## src/rtl/ram_sched_pkg.sv

```systemverilog
// Shared types and constants for the four-port RAM scheduler.
package ram_sched_pkg;
    localparam int NUM_PORTS  = 4;
    localparam int ADDR_W_DEF = 9;
    localparam int DATA_W_DEF = 8;

    typedef enum logic [2:0] {
        IDLE,
        WR,
        RD_ISSUE,
        RD_CAPTURE,
        DONE
    } state_e;

    function automatic logic [NUM_PORTS-1:0] port_onehot(input logic [1:0] idx);
        return NUM_PORTS'(1) << idx;
    endfunction
endpackage

```

## src/rtl/ram_scheduler_if.sv

```systemverilog
// Requester bus plus single-port RAM strobes for the scheduler.
interface ram_scheduler_if #(
    parameter int ADDR_W = ram_sched_pkg::ADDR_W_DEF,
    parameter int DATA_W = ram_sched_pkg::DATA_W_DEF
);
    localparam int NP = ram_sched_pkg::NUM_PORTS;

    logic [NP-1:0]             req;
    logic [NP-1:0]             we;
    logic [NP-1:0][ADDR_W-1:0] addr;
    logic [NP-1:0][DATA_W-1:0] wdata;
    logic [NP-1:0]             done;
    logic [DATA_W-1:0]         rdata;
    logic                      busy;
    logic                      ram_en;
    logic                      ram_we;
    logic [ADDR_W-1:0]         ram_addr;
    logic [DATA_W-1:0]         ram_wdata;
    logic [DATA_W-1:0]         ram_rdata;

    modport slave (
        input  req, we, addr, wdata, ram_rdata,
        output done, rdata, busy, ram_en, ram_we, ram_addr, ram_wdata
    );

    modport master (
        output req, we, addr, wdata, ram_rdata,
        input  done, rdata, busy, ram_en, ram_we, ram_addr, ram_wdata
    );
endinterface

```

## src/rtl/ram_scheduler_rr_picker.sv

```systemverilog
// Combinational round-robin picker: first asserted request above 'last', wrapping.
module rr_picker
    import ram_sched_pkg::*;
(
    input  logic [NUM_PORTS-1:0] req,
    input  logic [1:0]           last,
    output logic                 valid,
    output logic [1:0]           idx
);
    // Scan from the farthest candidate back toward last+1 so the nearest one wins.
    always_comb begin
        valid = |req;
        idx   = '0;
        for (int k = NUM_PORTS - 1; k >= 0; k--) begin
            if (req[last + 2'(k + 1)]) idx = last + 2'(k + 1);
        end
    end
endmodule

```

## src/rtl/ram_scheduler.sv

```systemverilog
// Four-port round-robin scheduler in front of a single-port, one-cycle-read RAM.
module ram_scheduler
    import ram_sched_pkg::*;
#(
    parameter int ADDR_W = ADDR_W_DEF,
    parameter int DATA_W = DATA_W_DEF
) (
    input  logic          clk,
    input  logic          reset,
    ram_scheduler_if.slave bus
);
    state_e            state, state_nxt;
    logic [1:0]        last;
    logic [ADDR_W-1:0] lat_addr;
    logic [DATA_W-1:0] lat_wdata;
    logic [DATA_W-1:0] rdata_q;
    logic              pick_vld;
    logic [1:0]        pick_idx;

    rr_picker u_pick (
        .req   (bus.req),
        .last  (last),
        .valid (pick_vld),
        .idx   (pick_idx)
    );

    always_comb begin
        state_nxt = state;
        case (state)
            IDLE:       if (pick_vld) state_nxt = bus.we[pick_idx] ? WR : RD_ISSUE;
            WR:         state_nxt = DONE;
            RD_ISSUE:   state_nxt = RD_CAPTURE;
            RD_CAPTURE: state_nxt = DONE;
            DONE:       state_nxt = IDLE;
            default:    state_nxt = IDLE;
        endcase
    end

    // 'last' doubles as the in-flight winner index until the next grant.
    always_ff @(posedge clk) begin
        if (!reset) begin
            state     <= IDLE;
            last      <= 2'd3;
            lat_addr  <= '0;
            lat_wdata <= '0;
            rdata_q   <= '0;
        end else begin
            state <= state_nxt;
            if (state == IDLE && pick_vld) begin
                last      <= pick_idx;
                lat_addr  <= bus.addr[pick_idx];
                lat_wdata <= bus.wdata[pick_idx];
            end
            if (state == RD_CAPTURE) rdata_q <= bus.ram_rdata;
        end
    end

    assign bus.ram_en    = (state == WR) || (state == RD_ISSUE);
    assign bus.ram_we    = (state == WR);
    assign bus.ram_addr  = lat_addr;
    assign bus.ram_wdata = lat_wdata;
    assign bus.done      = (state == DONE) ? port_onehot(last) : '0;
    assign bus.busy      = (state != IDLE);
    assign bus.rdata     = rdata_q;
endmodule

```

## src/flat_wrapper.sv

```systemverilog
// flat-port wrapper written by rule: the top's interface ports become plain ports
module ram_scheduler_flat import ram_sched_pkg::*;
#(
    parameter int ADDR_W = ADDR_W_DEF,
    parameter int DATA_W = DATA_W_DEF
)
  (clk, reset, bus_req, bus_we, bus_addr, bus_wdata, bus_ram_rdata, bus_done, bus_rdata, bus_busy, bus_ram_en, bus_ram_we, bus_ram_addr, bus_ram_wdata);
  ram_scheduler_if #(.ADDR_W(ADDR_W), .DATA_W(DATA_W)) bus_i ();
  input  logic clk;
  input  logic reset;
  input wire logic [$bits(bus_i.req)-1:0] bus_req;
  input wire logic [$bits(bus_i.we)-1:0] bus_we;
  input wire logic [$bits(bus_i.addr)-1:0] bus_addr;
  input wire logic [$bits(bus_i.wdata)-1:0] bus_wdata;
  input wire logic [$bits(bus_i.ram_rdata)-1:0] bus_ram_rdata;
  output wire logic [$bits(bus_i.done)-1:0] bus_done;
  output wire logic [$bits(bus_i.rdata)-1:0] bus_rdata;
  output wire logic [$bits(bus_i.busy)-1:0] bus_busy;
  output wire logic [$bits(bus_i.ram_en)-1:0] bus_ram_en;
  output wire logic [$bits(bus_i.ram_we)-1:0] bus_ram_we;
  output wire logic [$bits(bus_i.ram_addr)-1:0] bus_ram_addr;
  output wire logic [$bits(bus_i.ram_wdata)-1:0] bus_ram_wdata;
  assign bus_i.req = bus_req;
  assign bus_i.we = bus_we;
  assign bus_i.addr = bus_addr;
  assign bus_i.wdata = bus_wdata;
  assign bus_i.ram_rdata = bus_ram_rdata;
  assign bus_done = bus_i.done;
  assign bus_rdata = bus_i.rdata;
  assign bus_busy = bus_i.busy;
  assign bus_ram_en = bus_i.ram_en;
  assign bus_ram_we = bus_i.ram_we;
  assign bus_ram_addr = bus_i.ram_addr;
  assign bus_ram_wdata = bus_i.ram_wdata;
  ram_scheduler #(.ADDR_W(ADDR_W), .DATA_W(DATA_W)) u_core (.clk(clk), .reset(reset), .bus(bus_i));
endmodule
```

## config.mk

```make
export PLATFORM = asap7
export DESIGN_NAME = ram_scheduler_flat
export DESIGN_NICKNAME = d
export VERILOG_FILES = /design/src/rtl/ram_sched_pkg.sv /design/src/rtl/ram_scheduler_if.sv /design/src/rtl/ram_scheduler_rr_picker.sv /design/src/rtl/ram_scheduler.sv /design/src/flat_wrapper.sv
export SDC_FILE = /design/constraint.sdc
export NUM_CORES = 1
export LEC_CHECK = 0
export ABC_AREA = 1
export BUFFER_PORTS_ARGS = -buffer_cell BUFx2_ASAP7_75t_R
export CORE_MARGIN = 1.2
export CORE_UTILIZATION = 45
export CORNER = TC
export DETAILED_ROUTE_END_ITERATION = 8
export PLACE_DENSITY = 0.75
export SETUP_SLACK_MARGIN = 50.0
export SLEW_MARGIN = 10
export SYNTH_ARGS = -nofsm -noshare
export SYNTH_HDL_FRONTEND = slang
export SYNTH_HIERARCHICAL = 1
export SYNTH_MINIMUM_KEEP_SIZE = 0
export SYNTH_SLANG_ARGS = --single-unit
```

## constraint.sdc

```tcl
# times in ps, capacitances in fF
create_clock -name clk -period 800 [get_ports clk]
set_input_delay 40 -clock clk [delete_from_list [all_inputs] [get_ports clk]]
set_output_delay 40 -clock clk [all_outputs]
set_load 5 [all_outputs]
```

# Word level (Yosys, flattened, before mapping)
# Cells that the tools add are included.
# word_totals
ram_bits	0
memories	0
rom_bits	0
latch_bits	0
out_inout_bits	32
regBits	30
# classes
reduce_logical	6
n_mux	22
n_addsub	3
n_shift	1
n_lt_le_gt_ge	5
multipliers	0
n_eq_ne	5
div	0
n_bitwise	0
# op_table
op	n
binary-select mux 9 bit (select 2 bit)	1
binary-select mux 8 bit (select 2 bit)	1
less-than comparator 2 x 3 -> 1 bit (second input constant)	5
binary-select mux 1 bit (select 2 bit)	5
2-to-1 mux 2 bit	5
2-to-1 mux 9 bit	1
case mux 3 bit (3 select lines)	1
2-to-1 mux 8 bit	1
equality test 3 x 2 -> 1 bit (second input constant)	2
2-to-1 mux 1 bit	5
adder 2 bit (second input constant)	2
2-to-1 mux 4 bit	1
OR reduction 4 bit	1
<< shifter 1 x 2 -> 4 bit (first input constant)	1
equality test 3 x 1 -> 1 bit (second input constant)	1
equality test 3 bit (second input constant)	1
zero test 3 bit	1
2-to-1 mux 3 bit	1
nonzero test 3 bit	1
adder 2 x 1 -> 2 bit (second input constant)	1
!= test 2 x 1 -> 1 bit (second input constant)	1
OR reduction 2 bit	1
logical AND 1 bit	1
logical OR 1 bit	1

# Depth between registers and ports, before layout
# Gate-level depths: netlist of run 1.
# logic_depth
depth_word	11
mapped_depth	16

# By module
# The synthesis of run 1 kept the hierarchy.
# by_module_without_submodules
mod	area_per_inst_um2	cells_per_inst	seq_area_each_um2	instances
ram_scheduler	34.540	288	8.748	1
rr_picker	3.849	39	0.000	1

# Worst setup path before layout of run 1
# No wires, ideal clock.
# synth_path
path_type	reg-to-reg
from	register u_core.last[0]
to	register u_core.lat_addr[1], in the netlist u_core/bus.ram_addr[1]
path_stages_with_launch	16
slack_ps	427.7
path_buffers	3
period_less_slack_ps	372.3
required_ps	779.8
arrival_ps	352.1
path_cell_list	DFFHQNx1 INVx1 BUFx6f XOR2x2 OAI21x1 NAND2x2 NAND2x1 AOI21x1 NOR2x1 BUFx2 INVx1 BUFx2 NAND2x1 NAND2x2 AOI21x1 NOR2x2
# synth_via
elab_chain_len	8
word_cells_on_any_way	17
classes_between	3 x add/sub; 14 x mux
# synth_lines
element	line_no	text
from (decl)	ram_scheduler.sv:13	logic [1:0] last;
from (signal assigned)	ram_scheduler.sv:50	last <= pick_idx;
adder 2 bit / binary-select mux 1 bit (select 2 bit) (equally long branches)	ram_scheduler_rr_picker.sv:15	if (req[last + 2'(k + 1)]) idx = last + 2'(k + 1);
binary-select mux 1 bit (select 2 bit) / 2-to-1 mux 1 bit (equally long branches)	ram_scheduler_rr_picker.sv:15	
2-to-1 mux 1 bit (implied by the code) / 2-to-1 mux 2 bit (equally long branches)	ram_scheduler_rr_picker.sv:15	
2-to-1 mux 2 bit (2 in series)	ram_scheduler_rr_picker.sv:15	
2-to-1 mux 2 bit *	ram_scheduler_rr_picker.sv:15	
via u_core.pick_idx[0]	ram_scheduler.sv:18	logic [1:0] pick_idx;
binary-select mux 9 bit (select 2 bit) *	ram_scheduler.sv:51	lat_addr <= bus.addr[pick_idx];
2-to-1 mux 9 bit (implied by the code) *	ram_scheduler.sv:51	
to (signal assigned)	ram_scheduler.sv:51	
to (decl)	ram_scheduler.sv:14	logic [ADDR_W-1:0] lat_addr;
# The timed path passes the listed nets; every way through them passes the cells marked *. The select of a mux whose other input is x is not followed.
# A chain may end at the register's enable or synchronous reset.

# Final worst setup path of run 1
# layout_path
from	register u_core.last[0]
to	register u_core.lat_addr[7], in the netlist u_core/bus.ram_addr[7]
# Same word-level chain as after synthesis.

==> results of run 1 <==
-- final cells by class --
cell class	count	area share [%]
clock buffers	8	2.35
well taps	66	4.03
multi-input cells	218	51.5
flip-flops and latches	30	18.3
inverters	58	5.62
repair buffers	119	18.2
-- tightest hold or removal path, stage by stage --
cell and delay (ps):
BUFx2 16, OAI21x1 11, AOI21x1 8
-- routing by layer --
layer  track usage (%)  vias to the layer above
M1                   -                     1252
M2                16.4                     1491
M3                13.7                      179
M4                4.32                       45
M5                3.40                        0
M6                   0                        0
M7                   0                        -
-- logic make-up after synthesis --
logic type / count (synthesis)
xor gates and xnor gates: 2
and+or+nand+nor: 94
DFF: 30
buffers and inverters: 79
AOI/OAI and AO/OA: 122
-- state kept, by name, indices dropped and copies added, names as in the netlist --
name	count
u_core/bus.ram_addr	9
u_core/bus.ram_wdata	8
u_core/bus.rdata	8
u_core/last	2
u_core/state	3
-- stage by stage --
| stage | setup WS (ps) | cell area (um2) |
|---|---|---|
| after floorplan | 428 | 38.4 |
| after global placement | 344 | 46.6 |
| after detailed placement | 332 | 46.6 |
| after CTS | 328 | 47.8 |
| after global routing | 289 | 47.8 |
| final | 305 | 47.8 |
-- worst paths after layout --
path,slack [ps],start,cells after the start,to
worst max-delay path,305,u_core/last[0],11,u_core/bus.ram_addr[7]
worst min-delay path,5,bus_ram_rdata[1],3,u_core/bus.rdata[1]
worst max register to register,305,u_core/last[0],11,u_core/bus.ram_addr[7]
worst min register to register,52,u_core/bus.rdata[0],1,u_core/bus.rdata[0]
-- cell usage in the layout (no fill, tap or decap), types with 2 or more instances in the layout --
master and count:
BUFx2 122, AOI21x1 69, INVx1 55, OAI21x1 48, NAND2x1 37, DFFHQNx1 30, NOR2x1 19, NAND2x2 16
NOR2x2 9, AND5x1 4, AND2x2 4, AND3x1 2, AO21x1 2, INVx4 2, BUFx3 2
==> results.ini, run 1 <==
[synth]
syn_nets = 413
yosysWarnings = 34
synth_comb_area_leader = compound AO/OA/AOI/OAI gates
post-synth-top-area-cell = DFFHQNx1
synth_area_leaders = DFFHQNx1 (23%), AOI21x1 (21%), OAI21x1 (15%)
synth_compound_area_share_pct = 37.1
synth_fa_ha_area_share_pct = 0
netlist_area_um2 = 38.4
yosys.area.top_type_share_pct = 22.8
yosys.area_share.simple_pct = 26.1
synthArstFlopShare_pct = 0
synth_xor_xnor_area_share_pct = 0.836
synth_ff_type = DFFHQNx1
synth-seq-cells = 30
synthDistinctLibCells = 29
post-synth-top-count-cell = AOI21x1
ys_seq_area_share_pct = 22.8
ys_top_cells_by_count = AOI21x1 (69), INVx1 (55), OAI21x1 (48)
syn_inst = 327
syn_area_per_cell_um2 = 0.117

[global_route]
grt_usage_pct = 7.66
grt_max_degree = 57
grt-ovfl-total = 0
grt_pass1_vias = 3004
grt_pass1_wl_um = 1360

[layout]
multi_input_area_um2 = 24.6
nNetsFinal = 518
regArea_um2 = 8.75
syn_to_final_growth_pct = 24.4
finalNonFillerCells = 499
drive_gt1_share_pct = 37.6
final_core_util_pct = 58.4
antenna_cells = 0
fill_cells = 476

[timing]
finalHoldViolations = 0
tns_ps = 0
grt_setup_unrepaired = no
post-route-period-util_pct = 61.8
min_period_ps = 495
relSlewSlack_pct = 19.7
setup_viol = 0
holdWs_ps = 5.27
final-max-slew-violation-count = 0
clock.fmax_ghz = 2.02
finalClockSkew_ps = 6.14
tightest_slew_ps = 257

[worst_hold_path]
min_path_type = input pin to flip-flop

[drt]
vias_per_cell = 5.95
wl_m4_um = 99
drc = 0
drt_iter0_drc = 14
antenna_left = 0
drt_wl_total_um = 829
first_pass_iters = 2
wl_m2_um = 323
wl_per_cell_um = 1.66
via_count = 2967
routed-wl-m3_um = 351
top_layer_used = M5

[worst_setup_path]
cp.arrival_ps = 533
critPathTopFamily = buffers and inverters
end_kind = flip-flop
path_cells = INVx1, XOR2x2, OAI21x1, NAND2x2, AOI211x1, NOR2x1, BUFx3, AOI21x1, NAND2x2, AOI21x1, NOR2x2
critical_path.slowest_cell = BUFx3
slowest_delay_ps = 90
worstPathRequired_ps = 838
crit_fanout = 56
cp-start-kind = flip-flop
worst-path-buf-inv = 2
worst-setup-path-type = flip-flop to flip-flop

[cts]
cts_buffer_depth = 2
cts.sinks = 30
clk_latency_ps = 53
holdBufCountCts = 0
clockRootBuffer = BUFx2
cts_tree = built
post-cts-setup-buffer-count = 0
cts-htree-levels = 2
cts.reportedPaths.clkPinSlew_ps = 36
cts_resized = 0
cts_buffers = 5

[outcome]
run_status = complete, no violations

[placed_design]
dp_cells = 491
portBuffers = 117
gp_congestion = 0.537
dp_hpwl_um = 684

[job]
cap_violations = 0

[die]
ios = 118
start_util_pct = 46.9
fp.dieH_um = 11.6
num_rows = 33
dieArea_um2 = 135
die_w_um = 11.6
core_um2 = 81.8

Power of run 1 is not shown: default switching activity piles up to over one toggle a cycle in this logic, so the estimate is an artifact.
==> run 2: changes to the inputs <==
- PLACE_DENSITY: 0.75 -> 0.78
- clock period: 800 -> 445 ps (I/O delays scaled with it)
==> run 2 against run 1 <==
Against the previous run:
- cell count up 2.0%
- routed wire length up 2.3%
- worst hold slack got worse by 3.1 ps
- utilization up 1.1 points
- maximum frequency up 28%
==> results.ini, run 2 (synthesis gave the netlist of run 1 again) <==
[global_route]
grt_pass1_vias = 3115  ; +3.7%
grt_max_degree = 57  ; unchanged
grt_pass1_wl_um = 1390  ; +1.5%
grt_usage_pct = 7.73  ; +0.071 points
grt-ovfl-total = 0  ; unchanged

[cts]
cts-htree-levels = 2  ; unchanged
cts_tree = built
cts_buffers = 5  ; unchanged
clk_latency_ps = 52  ; about the same
cts_buffer_depth = 2  ; unchanged
cts.reportedPaths.clkPinSlew_ps = 35  ; about the same
cts.sinks = 30  ; unchanged
post-cts-setup-buffer-count = 0  ; unchanged
clockRootBuffer = BUFx2

[layout]
final_core_util_pct = 59.5  ; +1.1 points
drive_gt1_share_pct = 39.5  ; +1.9 points
antenna_cells = 0  ; unchanged
finalNonFillerCells = 509  ; +2.0%
largest_reg_flops = 9  ; unchanged
fin_area_um2 = 48.7  ; +2.0%
regArea_um2 = 8.75  ; unchanged
layout_commonest_cell = BUFx2
final_cell_mix = BUFx2 (130), AOI21x1 (69), INVx1 (53), OAI21x1 (48), NAND2x1 (37)
fill_cells = 486  ; +2.1%
nNetsFinal = 528  ; +1.9%
multi_input_area_um2 = 24.6  ; unchanged
syn_to_final_growth_pct = 26.9

[placed_design]
place_area_um2 = 46.9  ; +0.63%
portBuffers = 117  ; unchanged
gp_congestion = 0.527  ; -1.9%
dp_hpwl_um = 685  ; about the same
dp_cells = 493  ; +0.41%

[worst_setup_path]
r2r_start = u_core/last[0]
cp.arrival_ps = 425  ; -107 ps
r2r-end = u_core/bus.ram_addr[6]
cp-start-kind = flip-flop
crit_fanout = 56  ; unchanged
end_kind = flip-flop
worstPathRequired_ps = 484  ; -354 ps
worst-setup-path-type = flip-flop to flip-flop
r2r_slack_ps = 59  ; -246 ps
rr_worst_depth = 11  ; unchanged

[die]
fp.dieH_um = 11.6  ; unchanged
dieArea_um2 = 135  ; unchanged
num_rows = 33  ; unchanged
core_um2 = 81.8  ; unchanged
start_util_pct = 46.9  ; unchanged
ios = 118  ; unchanged
die_w_um = 11.6  ; unchanged

[timing]
tns_ps = 0  ; unchanged
finalClockSkew_ps = 5.32  ; -0.824 ps
relSlewSlack_pct = 40.3  ; +21 points
post-route-period-util_pct = 86.7  ; +25 points
clock.fmax_ghz = 2.59  ; +28%
final-max-slew-violation-count = 0  ; unchanged
setup_viol = 0  ; unchanged
grt_setup_unrepaired = no
tightest_slew_ps = 191  ; -66.0 ps
finalHoldViolations = 0  ; unchanged
min_period_ps = 386  ; -109 ps

[drt]
wl_m2_um = 319  ; -1.2%
drt_iter0_drc = 32  ; +18
antenna_left = 0  ; unchanged
routed-wl-m3_um = 380  ; +8.3%
vias_per_cell = 5.94  ; -0.15%
wl_per_cell_um = 1.67  ; +0.28%
drt_wl_total_um = 848  ; +2.3%
drc = 0  ; unchanged
wl_m4_um = 106  ; +7.1%
via_count = 3022  ; +1.9%
first_pass_iters = 4  ; +2

[worst_hold_path]
min_path_type = input pin to flip-flop
hold_path_depth = 4  ; +1
worstHoldEndpoint = u_core/state[1]
hold_path.startpoint = bus_we[0]

[outcome]
run_status = complete, no violations

[job]
cap_violations = 0  ; unchanged

-- run 2: changes by cell type in the layout (fill, tap and decap cells not counted) --
| cell | change |
|---|---|
| BUFx4f | +1 |
| INVx2 | +2 |
| BUFx2 | +8 |
| BUFx10 | +1 |
| INVx1 | -2 |
-- run 2: timing repair --
| action | 4_1_cts | 5_1_grt |
|---|---|---|
| endpoints found under the hold margin | 8 | 0 |
| setup endpoints to repair | 9 | 18 |
| hold buffers | 8 | 0 |
| resized for setup | 1 | 2 |
-- run 2: layout make-up --
class | instances | area share (%)
clock buffer | 8 | 2.31
inverter | 58 | 5.57
multi-input combinational | 218 | 50.5
sequential | 30 | 18.0
tap | 66 | 3.95
timing repair buffer | 129 | 19.7
-- run 2: critical path, cell delays in order (launching register included) --
cell      delay, ps
DFFHQNx1         66
INVx2            31
XOR2x2           52
OAI21x1          22
NAND2x2          19
AOI211x1         20
NOR2x1           19
BUFx10           47
AOI21x1          31
NAND2x2          17
AOI21x1          16
NOR2x2           13
-- run 2: worst max-delay path by stage --
stage / from / end / slack, ps / cells past startpoint
5_1_grt: u_core/last[0] / u_core/bus.ram_addr[6] / 51 / 11
4_1_cts: u_core/last[1] / u_core/bus.ram_addr[6] / 52 / 13
6_report: u_core/last[0] / u_core/bus.ram_addr[6] / 59 / 11
3_3_place_gp: u_core/last[0] / u_core/bus.ram_addr[2] / 54 / 13
3_5_place_dp: u_core/last[0] / u_core/bus.ram_addr[6] / 46 / 13
2_1_floorplan: u_core/last[0] / u_core/bus.ram_addr[1] / 73 / 15
-- run 2: per-layer routing --
metal | share of wire (%) | up-vias | GRT usage [%]
M1 | - | 1272 | -
M2 | 38 | 1545 | 16.1
M3 | 45 | 160 | 14.8
M4 | 13 | 45 | 4.41
M5 | 4.8 | 0 | 2.67
M6 | 0 | 0 | 0
M7 | 0 | - | 0
-- run 2: through the flow --
stage | hold slack (ps) | setup WS, ps
final | 2.20 | 59.0
after global routing | 0.716 | 50.9
after CTS | 2.00 | 51.9
after detailed placement | 49.1 | 46.4
after global placement | 48.6 | 54.4
after floorplan | 28.5 | 72.7
Power of run 2 is left out for the same reason.
